`config.mk`:
```
export PLATFORM = asap7
export DESIGN_NAME = serial_adder_ctrl_flat
export DESIGN_NICKNAME = d
export VERILOG_FILES = /design/src/rtl/serial_adder_ctrl_if.sv /design/src/rtl/serial_adder_ctrl.sv /design/src/flat_wrapper.sv
export SDC_FILE = /design/constraint.sdc
export NUM_CORES = 1
export LEC_CHECK = 0
export ABC_CLOCK_PERIOD_IN_PS = 290
export BUFFER_PORTS_ARGS = -buffer_cell BUFx4_ASAP7_75t_R
export CAP_MARGIN = 30
export CORE_ASPECT_RATIO = 0.7
export CORE_MARGIN = 0.5
export CORE_UTILIZATION = 45
export CORNER = TC
export CTS_CLUSTER_SIZE = 25
export DETAILED_ROUTE_END_ITERATION = 8
export MAX_ROUTING_LAYER = M5
export PLACE_DENSITY = 0.72
export SLEW_MARGIN = 10
export SYNTH_ARGS = -nofsm -noshare
export SYNTH_HDL_FRONTEND = slang
export SYNTH_SLANG_ARGS = --single-unit
```
`constraint.sdc`:
```
# times in ps, capacitances in fF
create_clock -name clk -period 290 [get_ports clk]
set_input_delay 29 -clock clk [delete_from_list [all_inputs] [get_ports clk]]
set_output_delay 29 -clock clk [all_outputs]
set_load 10 [all_outputs]
```
`src/rtl/serial_adder_ctrl_if.sv`:
```
// serial_adder_ctrl_if: operand/result valid-ready bundle for the serial adder
interface serial_adder_ctrl_if #(parameter int WIDTH = 8);
  logic             in_valid;
  logic             in_ready;
  logic [WIDTH-1:0] A;
  logic [WIDTH-1:0] B;
  logic             Cin;
  logic             out_valid;
  logic             out_ready;
  logic [WIDTH-1:0] S;
  logic             Cout;
  logic             busy;
  modport master (
    output in_valid, A, B, Cin, out_ready,
    input  in_ready, out_valid, S, Cout, busy
  );
  modport slave (
    input  in_valid, A, B, Cin, out_ready,
    output in_ready, out_valid, S, Cout, busy
  );
endinterface

```
`src/rtl/serial_adder_ctrl.sv`:
```
// serial_adder_ctrl: WIDTH-bit adder that reuses one full adder, LSB first, one bit per clock
module full_adder (
  input  logic A,
  input  logic B,
  input  logic Cin,
  output logic S,
  output logic Cout
);
  assign S    = A ^ B ^ Cin;
  assign Cout = (A & B) | (Cin & (A ^ B));
endmodule

module serial_adder_ctrl #(
  parameter int WIDTH = 8
) (
  input logic               clk,
  input logic               rst_n,
  serial_adder_ctrl_if.slave bus
);
  localparam int CW = (WIDTH > 1) ? $clog2(WIDTH) : 1;
  localparam logic [CW-1:0] LAST = CW'(WIDTH - 1);
  localparam logic [1:0] IDLE = 2'd0;
  localparam logic [1:0] RUN  = 2'd1;
  localparam logic [1:0] DONE = 2'd2;
  logic [1:0]       r_state;
  logic [WIDTH-1:0] r_a;
  logic [WIDTH-1:0] r_b;
  logic [WIDTH-1:0] r_s;
  logic [CW-1:0]    r_cnt;
  logic             r_carry;
  logic             r_cout;
  logic             w_s;
  logic             w_co;
  full_adder u_fa (
    .A    (r_a[0]),
    .B    (r_b[0]),
    .Cin  (r_carry),
    .S    (w_s),
    .Cout (w_co)
  );
  // accept operands, step one bit per edge in RUN, hold result until consumed
  always_ff @(posedge clk or negedge rst_n) begin
    if (!rst_n) begin
      r_state <= IDLE;
      r_a     <= '0;
      r_b     <= '0;
      r_s     <= '0;
      r_cnt   <= '0;
      r_carry <= 1'b0;
      r_cout  <= 1'b0;
    end else begin
      case (r_state)
        IDLE: if (bus.in_valid) begin
          r_state <= RUN;
          r_a     <= bus.A;
          r_b     <= bus.B;
          r_carry <= bus.Cin;
          r_cnt   <= '0;
        end
        RUN: begin
          r_s[r_cnt] <= w_s;
          r_carry    <= w_co;
          r_a        <= r_a >> 1;
          r_b        <= r_b >> 1;
          if (r_cnt == LAST) begin
            r_cout  <= w_co;
            r_state <= DONE;
          end else begin
            r_cnt <= r_cnt + 1'b1;
          end
        end
        DONE: if (bus.out_ready) r_state <= IDLE;
        default: r_state <= IDLE;
      endcase
    end
  end
  assign bus.in_ready  = (r_state == IDLE);
  assign bus.out_valid = (r_state == DONE);
  assign bus.busy      = (r_state != IDLE);
  assign bus.S         = r_s;
  assign bus.Cout      = r_cout;
endmodule

```
`src/flat_wrapper.sv`:
```
// flat-port wrapper written by rule: the top's interface ports become plain ports
module serial_adder_ctrl_flat 
#(
  parameter int WIDTH = 8
)
  (clk, rst_n, bus_in_valid, bus_A, bus_B, bus_Cin, bus_out_ready, bus_in_ready, bus_out_valid, bus_S, bus_Cout, bus_busy);
  serial_adder_ctrl_if #(.WIDTH(WIDTH)) bus_i ();
  input logic clk;
  input logic rst_n;
  input wire logic [$bits(bus_i.in_valid)-1:0] bus_in_valid;
  input wire logic [$bits(bus_i.A)-1:0] bus_A;
  input wire logic [$bits(bus_i.B)-1:0] bus_B;
  input wire logic [$bits(bus_i.Cin)-1:0] bus_Cin;
  input wire logic [$bits(bus_i.out_ready)-1:0] bus_out_ready;
  output wire logic [$bits(bus_i.in_ready)-1:0] bus_in_ready;
  output wire logic [$bits(bus_i.out_valid)-1:0] bus_out_valid;
  output wire logic [$bits(bus_i.S)-1:0] bus_S;
  output wire logic [$bits(bus_i.Cout)-1:0] bus_Cout;
  output wire logic [$bits(bus_i.busy)-1:0] bus_busy;
  assign bus_i.in_valid = bus_in_valid;
  assign bus_i.A = bus_A;
  assign bus_i.B = bus_B;
  assign bus_i.Cin = bus_Cin;
  assign bus_i.out_ready = bus_out_ready;
  assign bus_in_ready = bus_i.in_ready;
  assign bus_out_valid = bus_i.out_valid;
  assign bus_S = bus_i.S;
  assign bus_Cout = bus_i.Cout;
  assign bus_busy = bus_i.busy;
  serial_adder_ctrl #(.WIDTH(WIDTH)) u_core (.clk(clk), .rst_n(rst_n), .bus(bus_i));
endmodule
```
# Word level (Yosys, flattened, before mapping)

Cells that the tools add are included.

Flip-flop bits (word level): 31
Logic and storage cells: 46
Input port bits: 21
Output and inout bits: 12

Reductions and logical operators: 8
Equal/unequal tests: 7
Magnitude comparators: 2
Bitwise logic cells: 5
Multiplexer cells: 16
Add/subtract/negate cells: 1

Operators with widths:

| operator            | count |
|---|---|
| $pmux 8 s2          | 2 |
| $mux 8              | 2 |
| $bwmux 8            | 1 |
| $mux 2              | 3 |
| $mux 3              | 2 |
| $ne 2x2->1 const B  | 3 |
| $pmux 2 s3          | 1 |
| $pmux 3 s2          | 1 |
| $reduce_and 3->1    | 2 |
| $lt 3x4->1 const B  | 1 |
| $reduce_and 2->1    | 2 |
| $reduce_bool 2->1   | 2 |
| $add 3x1->3 const B | 1 |
| $demux 1 s3         | 1 |
| $eq 3x3->1 const B  | 1 |
| $ge 3x1->1 const B  | 1 |
| $and 1x1->1         | 2 |
| $eq 2x1->1 const B  | 1 |
| $eq 2x2->1 const B  | 1 |
| $logic_not 2->1     | 1 |
| $mux 1              | 2 |
| $ne 2x1->1 const B  | 1 |
| $pmux 1 s2          | 1 |
| $xor 1x1->1         | 2 |
| 2 further kinds     | 2 |

# Logic depth before layout (Yosys ltp)

Gate-level depths: netlist of run 1.

Depth after elaboration: 5
Gate-level depth with buffers: 6
Mapped depth without buffers: 5

# Cells and area by module

A second synthesis of run 1 with hierarchy kept.

Cell total of the unflattened synthesis: 179
Area, all modules: 24.684 um^2

By module, submodules not included:

| module            | area an instance (um^2) | cells an instance | times used |
|---|---|---|---|
| serial_adder_ctrl | 24.334                  | 176               | 1 |
| full_adder        | 0.350                   | 3                 | 1 |

# Worst setup path before layout of run 1

OpenSTA, ideal clock, no wires.

Path type: reg2reg
From: reg u_core.r_b[0]
To: reg u_core.r_s[0] (netlist: u_core.bus.S[0])
Path buffers: 0
Cell stages (with the launch flop): 5
Clock period less this slack: 262.4 ps
Arrival time: 243.0 ps
Slack: 27.6 ps
Path through: DFFASRHQNx1 -> INVx1 -> FAx1 -> AND5x1 -> NOR2x1

Cells in the longest elaborated chain, start to end: 3

Ends and longest elaborated chain:

| what                            | RTL line                | source |
|---|---|---|
| from (decl)                     | serial_adder_ctrl.sv:27 | `logic [WIDTH-1:0] r_b;` |
| from (signal assigned)          | serial_adder_ctrl.sv:56 | `r_b <= bus.B;` |
| from (signal assigned)          | serial_adder_ctrl.sv:64 | `r_b <= r_b >> 1;` |
| $xor 1x1->1 (2 in a row)        | serial_adder_ctrl.sv:9  | `assign S = A ^ B ^ Cin;` |
| $bwmux 8                        | serial_adder_ctrl.sv:61 | `r_s[r_cnt] <= w_s;` |
| to (signal, indexed assignment) | serial_adder_ctrl.sv:61 |  |
| to (decl)                       | serial_adder_ctrl.sv:28 | `logic [WIDTH-1:0] r_s;` |

No other way between the ends.
A chain may end at the register's enable or synchronous reset.

# Worst setup path in the final report of run 1

From: reg u_core.r_state[0]
To: out bus_in_ready

Cells in the longest elaborated chain, start to end: 1

Ends and longest elaborated chain:

| what                   | RTL line                | source |
|---|---|---|
| from (decl)            | serial_adder_ctrl.sv:25 | `logic [1:0] r_state;` |
| from (signal assigned) | serial_adder_ctrl.sv:44 | `r_state <= IDLE;` |
| from (signal assigned) | serial_adder_ctrl.sv:54 | `r_state <= RUN;` |
| from (signal assigned) | serial_adder_ctrl.sv:67 | `r_state <= DONE;` |
| $logic_not 2->1        | serial_adder_ctrl.sv:77 | `assign bus.in_ready = (r_state == IDLE);` |
| to (decl)              | flat_wrapper.sv:15      | `output wire logic [$bits(bus_i.in_ready)-1:0] bus_in_ready;` |

No other way between the ends.

==> metrics.yaml, run 1 <==
fin_ws_ps: 24.72
pwr-share-seq_pct: 28.9
fin_crit_sh_pct: 91.48
drt_iter0_markers: 40
worstPathBufferInverterCount: 3
critPathLaunch: "u_core.r_state[0]"
netlist_area_sq_um: 25.65
syn_inst: 184
track_usage_pct: 10.88
final_util_pct: 57.23
io_pins: 33
timing.hold.ws_ps: 10.84
die_h_um: 7.316
area_growth_syn_to_layout_pct: 24.22
p_sw_share_pct: 45.08
syn_area_per_cell_sq_um: 0.1394
critical-path-top-delay-family: "buffers and inverters"
cts_made_buffers: 5
share_comb_of_total_power_pct: 61.7
layout.nets: 274
final_cell_mix: "INVx1, BUFx4, DFFASRHQNx1, TIEHIx1"
path_class: "reg2out"
cts_tree: "done"
firstDrtPassIters: 4
hp-class: "in2reg"
regArea_sq_um: 11.75
clkTransAtPathRegs_ps: 33
worstSetupStartpointType: "flip-flop"
worst_slew_pin_slew_ps: 70.88
powerDensity_mw_per_mm2: 30140
synth_seq_cells: 31
routed-via-count: 1900
synth_cell_type_count: 27
die_area_sq_um: 73.33
io_buffer_count: 32
layout_commonest_cell: "INVx1"
nFillCells: 323
wire_per_inst_um: 1.545
layout_min_cycle_time_ps: 265.3
endpoint_kind: "output pin"
wirelength_um: 462
fp.coreArea_sq_um: 55.67
finalHoldViolCount: 0
ir_worst_vdd_mv: 12.54
cts_sinks: 31
p_leak_uw: 0.02078
insertion_delay_ps: 52
cp_data_arrival_time_ps: 236
fin_tns_setup_ps: 0
htreeDepth: 2
placed_area_sq_um: 30.38
relSlewSlack_pct: 77.85
cts_buffer_depth: 2
final_antenna_net_count: 0
switchingPower_uw: 432.9
ctsResizeCount: 0
synth_warnings: 1
antenna_cells: 0
rows: 23
cp_slowest_stage_delay_ps: 75
cp_cell_sequence: "BUFx3 -> NAND2x1 -> INVx1 -> BUFx4"
drt-vias-per-instance: 6.355
multi_input_area_sq_um: 10.44
worstPathRequired_ps: 261
intPower_uw: 527.4
grt_pass1_vias: 1690
fin_skew_ps: 4.921
die_w_um: 10.02
slew_violations: 0
grt_remaining_overflow: 0
rsz0062_at_grt: "false"
final_area_sq_um: 31.86
grt_pass1_wl_um: 742
finalSetupViolCount: 0
crit_fanout: 16
final_layout_size_suffix_gt1_share_pct: 33.60
outcome: "finished clean"
dpl.hpwl_um: 321.9
start_util_pct: 46.07
hold_start: "bus_out_ready"
ys_seq_area_share_pct: 45.82
maxCapViolations: 0
cts-root-buf: "BUFx2"
drc_errors: 0
gp_congestion: 0.5656
clock_power_share_pct: 9.4
slowest_stage: "DFFASRHQNx1"
dp_slack_ps: 43.69
grt_max_degree: 27
fmax_mhz: 3770
timing.rr.start: "u_core.r_state[0]"
## registers in the layout, indices dropped and copies added, names as in the netlist
signal,cells
u_core.bus.S,8
u_core.r_a,8
u_core.r_b,8
u_core.r_cnt,3
u_core.r_state,2
u_core.bus.Cout,1
u_core.r_carry,1
## what timing repair did
item | CTS | global route
setup buffers | 0 | 5
setup endpoints to repair | 0 | 2
endpoints found under the hold margin | 31 | 0
hold buffers | 3 | 0
## final timing paths
| check | to | slack (ps) | depth (start not counted) |
|---|---|---|---|
| min | u_core.r_state[1] | 11 | 3 |
| max reg2reg | u_core.r_carry | 55 | 5 |
| min in group asynchronous | u_core.bus.S[3] | 14 | 3 |
| max in group asynchronous | u_core.r_a[0] | 217 | 4 |
| min reg2reg | u_core.r_b[6] | 55 | 1 |
| max | bus_in_ready | 25 | 4 |
## cells by family (layout without fill, tap and decap cells)
group / Yosys count / after routing / synth area share [%]
and+or+nand+nor: 47 / 47 / 16.94
adders and majority gates: 1 / 1 / 0.7959
DFF: 31 / 31 / 45.82
other: 1 / 31 / 0.1706
AOI/OAI and AO/OA: 52 / 52 / 22.97
buffers and inverters: 52 / 91 / 13.30
## stage by stage
stage          instances  total power, uW
2_1_floorplan        214            802.1
3_3_place_gp         283            855.7
3_5_place_dp         283            860.4
4_1_cts              294            948.7
5_1_grt              299            992.3
6_report             299            960.3
## final cells by class
type | count | area share, %
clock buffer | 7 | 2.334
sequential | 31 | 36.89
clock inverter | 1 | 0.2288
tie | 31 | 4.256
multi-input combinational | 100 | 32.77
timing repair buffer | 46 | 13.96
tap | 46 | 4.211
inverter | 37 | 5.355
## power by group through the flow
stage / sequential, uW / clock [uW] / combinational, uW
global placement: 288 / 0 / 567
detailed placement: 289 / 0 / 571
floorplan: 269 / 0 / 533
CTS: 285 / 91.5 / 572
finish: 277 / 90.2 / 593
global route: 281 / 95.5 / 616
## worst reg2reg max path, delay by kind of cell (launching register included)
kind	cells	stage delay [ps]
flops	1	73
buf+inv	2	36
simple gates	1	43
compound gates	2	62
## Yosys cell counts, drive strengths merged
master	number	share of area [%]
AND4	4	1.6
NAND2	5	1.7
OA211	16	7.3
OA21	7	2.8
FA	1	0.80
AO21	5	1.8
AO22	4	2.0
AND3	4	1.4
AO32	1	0.45
AND5	3	1.4
OAI21	1	0.45
BUF	15	6.7
INV	37	6.7
DFFASRHQN	31	46
NOR2	9	3.3
TIEHI	1	0.17
OR4	1	0.40
AND2	3	1.0
AOI21	18	8.2
OR3	18	6.1
## metal layers
metal  routed length (um)  vias to the layer above  GRT usage (%)
M1                      -                      716              -
M5                     13                        0          2.716
M6                      0                        0              -
M3                    203                      117          15.01
M4                     47                       23          2.480
M2                    198                     1044          21.09
M7                      0                        -              -
Note: power is estimated with default switching activity, not from simulation.
==> run 2, diff against run 1 <==
Settings changed: ABC_CLOCK_PERIOD_IN_PS 290 to 262.
Clock period 290 ps to 262 ps, I/O delays scaled along.
==> run 2 against run 1 <==
  * Setup slack got worse by 13 ps
  * Sequential share of layout area about the same
  * Via count decreased by 0.53%
  * Critical path type unchanged
  * Power increased by 11%
  * Register-to-register slack worse by 34 ps
==> metrics.yaml, run 2 (synthesis gave the netlist of run 1 again) <==
crit_fanout: 4
stdcell_count: 298
area_growth_syn_to_layout_pct: 24.11
worst_slew_pin_slew_ps: 140.6
drt-vias-per-instance: 6.342
cp_data_arrival_time_ps: 225
path_class: "reg2out"
timing.rr.start: "u_core.r_state[0]"
share_comb_of_total_power_pct: 62.1
fp.coreArea_sq_um: 55.67
grt_pass1_vias: 1693
io_buffer_count: 32
layout_commonest_cell: "INVx1"
rsz0062_at_grt: "false"
rows: 23
p_sw_share_pct: 45.17
io_pins: 33
layout.nets: 273
slew_violations: 0
insertion_delay_ps: 52
die_h_um: 7.316
placed_area_sq_um: 30.56
cts_tree: "done"
nFillCells: 324
final_area_sq_um: 31.83
intPower_uw: 582.7
clock_power_share_pct: 9.2
cts-root-buf: "BUFx2"
grt_max_degree: 32
fin_skew_ps: 4.190
cts_sinks: 31
p_leak_uw: 0.02068
drc_errors: 0
routed-via-count: 1890
worstSetupStartpointType: "flip-flop"
endpoint_kind: "output pin"
powerDensity_mw_per_mm2: 33390
start_util_pct: 46.07
hold_start: "bus_out_ready"
final_cell_mix: "INVx1, BUFx4, DFFASRHQNx1, TIEHIx1"
final_layout_size_suffix_gt1_share_pct: 33.33
cts_made_buffers: 5
worstPathRequired_ps: 236
grt_pass1_wl_um: 761
finalHoldViolCount: 0
pwr-share-seq_pct: 28.7
finalSetupViolCount: 0
critPathLaunch: "u_core.r_state[0]"
switchingPower_uw: 480.0
maxCapViolations: 0
die_w_um: 10.02
relSlewSlack_pct: 56.07
final_util_pct: 57.18
clkTransAtPathRegs_ps: 31
die_area_sq_um: 73.33
cts_buffer_depth: 2
final_antenna_net_count: 0
layout_min_cycle_time_ps: 250.7
grt_remaining_overflow: 0
wire_per_inst_um: 1.540
dp_cells: 285
ir_worst_vdd_mv: 12.36
gp_congestion: 0.5388
firstDrtPassIters: 2
outcome: "finished clean"
totalPowerFinal_uw: 1063
antenna_cells: 0
fmax_mhz: 3988
htreeDepth: 2
track_usage_pct: 11.17
drt_iter0_markers: 32
fin_crit_sh_pct: 95.70
dpl.hpwl_um: 317.9
wirelength_um: 459
hp-class: "in2reg"
## run 2: layout make-up
cell class / instances / area (sq um) / area share (%)
sequential: 31 / 11.75 / 36.92
multi-input combinational: 100 / 10.44 / 32.80
timing repair buffer: 45 / 4.432 / 13.93
inverter: 37 / 1.706 / 5.360
tie: 31 / 1.356 / 4.260
tap: 46 / 1.341 / 4.214
clock buffer: 7 / 0.7144 / 2.245
clock inverter: 1 / 0.08748 / 0.2749
## run 2: path summary, 6_finish.rpt
kind / endpoint / slack (ps) / depth (start not counted)
min in group asynchronous: u_core.bus.S[4] / 28 / 3
min reg2reg: u_core.r_b[4] / 56 / 1
max reg2reg: u_core.r_a[6] / 22 / 5
max: bus_in_ready / 11 / 4
min: u_core.r_state[1] / 6 / 3
max in group asynchronous: u_core.bus.S[7] / 198 / 3
## run 2: timing repair
| action | 4_1_cts | 5_1_grt |
|---|---|---|
| endpoints found under the setup margin | 3 | 1 |
| pin swaps | 0 | 0 |
| endpoints found under the hold margin | 31 | 0 |
| hold buffers | 2 | 0 |
| setup buffers | 3 | 0 |
| gates resized for setup | 0 | 2 |
## run 2: worst max-delay path: stages, from the launching register on
cell and delay (ps):
DFFASRHQNx1 79, BUFx3 32, NAND2x1 16, INVx1 9, BUFx4 35
## run 2: routing by layer
layer | track usage [%] | wire [um] | vias to the layer above
M7 | - | 0 | -
M6 | - | 0 | 0
M5 | 3.765 | 16 | 0
M4 | 2.706 | 47 | 24
M3 | 14.23 | 198 | 128
M2 | 22.03 | 196 | 1024
M1 | - | - | 714
## run 2: power groups by stage
stage	registers (uW)	logic (uW)	clock network, uW
2_1_floorplan	298	590	0
3_3_place_gp	315	638	0
3_5_place_dp	316	641	0
4_1_cts	304	657	98.4
5_1_grt	309	687	103
6_report	305	660	97.3
## run 2: metrics by stage
stage          setup TNS (ps)  setup slack [ps]  hold WS [ps]
5_1_grt                     0             1.528         3.441
3_5_place_dp                0             16.23         43.68
6_report                    0             11.27         5.738
4_1_cts                     0             5.714         4.723
2_1_floorplan          -1.258           -0.4194         5.037
3_3_place_gp                0             22.03         43.88
==> run 3, diff against run 2 <==
--- a/config.mk
+++ b/config.mk
@@ -16,3 +16,2 @@
 export DETAILED_ROUTE_END_ITERATION = 8
-export MAX_ROUTING_LAYER = M5
 export PLACE_DENSITY = 0.72
==> constraint.sdc (replaced) <==
# times in ps, capacitances in fF
create_clock -name clk -period 262 [get_ports clk]
set_input_delay 52.4 -clock clk [delete_from_list [all_inputs] [get_ports clk]]
set_output_delay 52.4 -clock clk [all_outputs]
set_load 10 [all_outputs]
==> run 3 against run 2 <==
  * Core utilization is 1.0 points higher
  * Sequential cell count unchanged
  * Clock skew up 0.96 ps
  * Global-route usage fell by 2.5 points
  * Setup slack got worse by 3.0 ps
  * Sequential power fell by 2%
==> metrics.yaml, run 3 (synthesis gave the netlist of run 1 again) <==
cts_made_buffers: 5
stdcell_count: 302
worst_slew_pin_slew_ps: 79.06
path_class: "reg2out"
drt_iter0_markers: 31
ir_worst_vdd_mv: 12.86
area_growth_syn_to_layout_pct: 26.38
insertion_delay_ps: 52
wire_per_inst_um: 1.546
hp-class: "in2async"
layout_commonest_cell: "INVx1"
final_cell_mix: "INVx1, DFFASRHQNx1, TIEHIx1"
powerDensity_mw_per_mm2: 33640
rows: 23
rsz0062_at_grt: "false"
crit_fanout: 3
cp_slowest_stage_delay_ps: 73
die_area_sq_um: 73.33
layout_min_cycle_time_ps: 253.8
dp_cells: 287
firstDrtPassIters: 4
endpoint_kind: "output pin"
finalSetupViolCount: 0
die_h_um: 7.316
outcome: "finished clean"
fmax_mhz: 3941
io_pins: 33
track_usage_pct: 8.717
routed-via-count: 1868
m4_length_um: 50
start_util_pct: 46.07
drc_errors: 0
critical-path-top-delay-family: "flip-flops"
final_antenna_net_count: 0
worstPathRequired_ps: 210
antenna_cells: 0
drt-vias-per-instance: 6.185
grt_remaining_overflow: 0
final_layout_size_suffix_gt1_share_pct: 35.16
dr_wl_m3_um: 199
highest_layer: "M5"
final_util_pct: 58.22
relSlewSlack_pct: 75.29
layout.nets: 277
grt_pass1_vias: 1720
wirelength_um: 467
worstSetupStartpointType: "flip-flop"
die_w_um: 10.02
htreeDepth: 2
cts_tree: "done"
drt-m2-wl_um: 207
finalHoldViolCount: 0
worstPathBufferInverterCount: 3
slew_violations: 0
cts-root-buf: "BUFx2"
cp_cell_sequence: "BUFx3 -> NAND2x2 -> INVx2 -> BUFx6f"
cts_buffer_depth: 2
slowest_stage: "DFFASRHQNx1"
grt_max_degree: 32
clkTransAtPathRegs_ps: 32
fp.coreArea_sq_um: 55.67
cts_sinks: 31
maxCapViolations: 0
fin_skew_ps: 5.152
io_buffer_count: 32
dpl.hpwl_um: 312
p_leak_uw: 0.02190
totalPowerFinal_uw: 1090
fin_crit_sh_pct: 96.85
grt_pass1_wl_um: 775
cp_data_arrival_time_ps: 201
gp_congestion: 0.4979
[run 3: cell count changes in the layout (fill, tap and decap cells not counted), moves of 2 or more]
cell,previous run,this run
INVx2,0,2
BUFx3,10,15
BUFx6f,1,3
BUFx2,7,5
BUFx4,32,29
[run 3: cell type report]
| cell class | count | area (sq um) |
|---|---|---|
| Tie cell | 31 | 1.356 |
| Multi-Input combinational cell | 100 | 10.56 |
| Inverter | 37 | 1.720 |
| Timing Repair Buffer | 48 | 4.826 |
| Clock inverter | 1 | 0.08748 |
| Timing Repair inverter | 1 | 0.05832 |
| Tap cell | 46 | 1.341 |
| Sequential cell | 31 | 11.75 |
| Fill cell | 321 | 23.26 |
| Clock buffer | 7 | 0.7144 |
[run 3: per-layer routing]
metal  vias to the layer above  global-route usage [%]
M6                           0                       0
M5                           0                   2.654
M7                           -                       0
M1                         722                       -
M2                        1000                   21.69
M4                          19                   3.044
M3                         127                   15.56
[run 3: worst paths after layout]
path                                         from                end  slack, ps  cells after the start
worst min-delay path                        rst_n      u_core.r_a[4]          7                      1
worst max-delay path            u_core.r_state[1]       bus_in_ready          8                      4
worst min register to register    u_core.bus.S[7]    u_core.bus.S[7]         56                      1
min in group clk                    bus_out_ready  u_core.r_state[1]         32                      3
max in group asynchronous                   rst_n  u_core.r_state[0]        226                      1
worst max register to register  u_core.r_state[1]      u_core.r_a[1]         16                      5
[run 3: repair_timing]
item / CTS / global route
gates resized for setup: 1 / 5
setup buffers: 5 / 1
hold buffers: 0 / 0
gates cloned: 1 / 0
pin swaps: 1 / 0
endpoints found under the hold margin: 0 / 0
endpoints found under the setup margin: 11 / 3
[run 3: power breakdown]
| part | switching [uW] | internal, uW | total, uW | leakage (uW) |
|---|---|---|---|---|
| registers | 50.1 | 250 | 300 | 0.00556 |
| clock network | 50.5 | 46.6 | 97.1 | 0.000921 |
| logic | 389 | 304 | 693 | 0.0154 |
| total | 490 | 601 | 1090 | 0.0219 |
[run 3: stage by stage]
stage	hold WS (ps)	worst slack [ps]	setup TNS, ps	instance area (sq um)
finish	7.229	8.247	0	32.41
global route	5.443	0.9932	0	32.41
CTS	7.495	0.07254	0	32.18
detailed placement	57.90	-32.67	-191.0	30.81
global placement	56.96	-30.98	-178.3	30.81
floorplan	31.24	-0.4194	-1.258	27.03
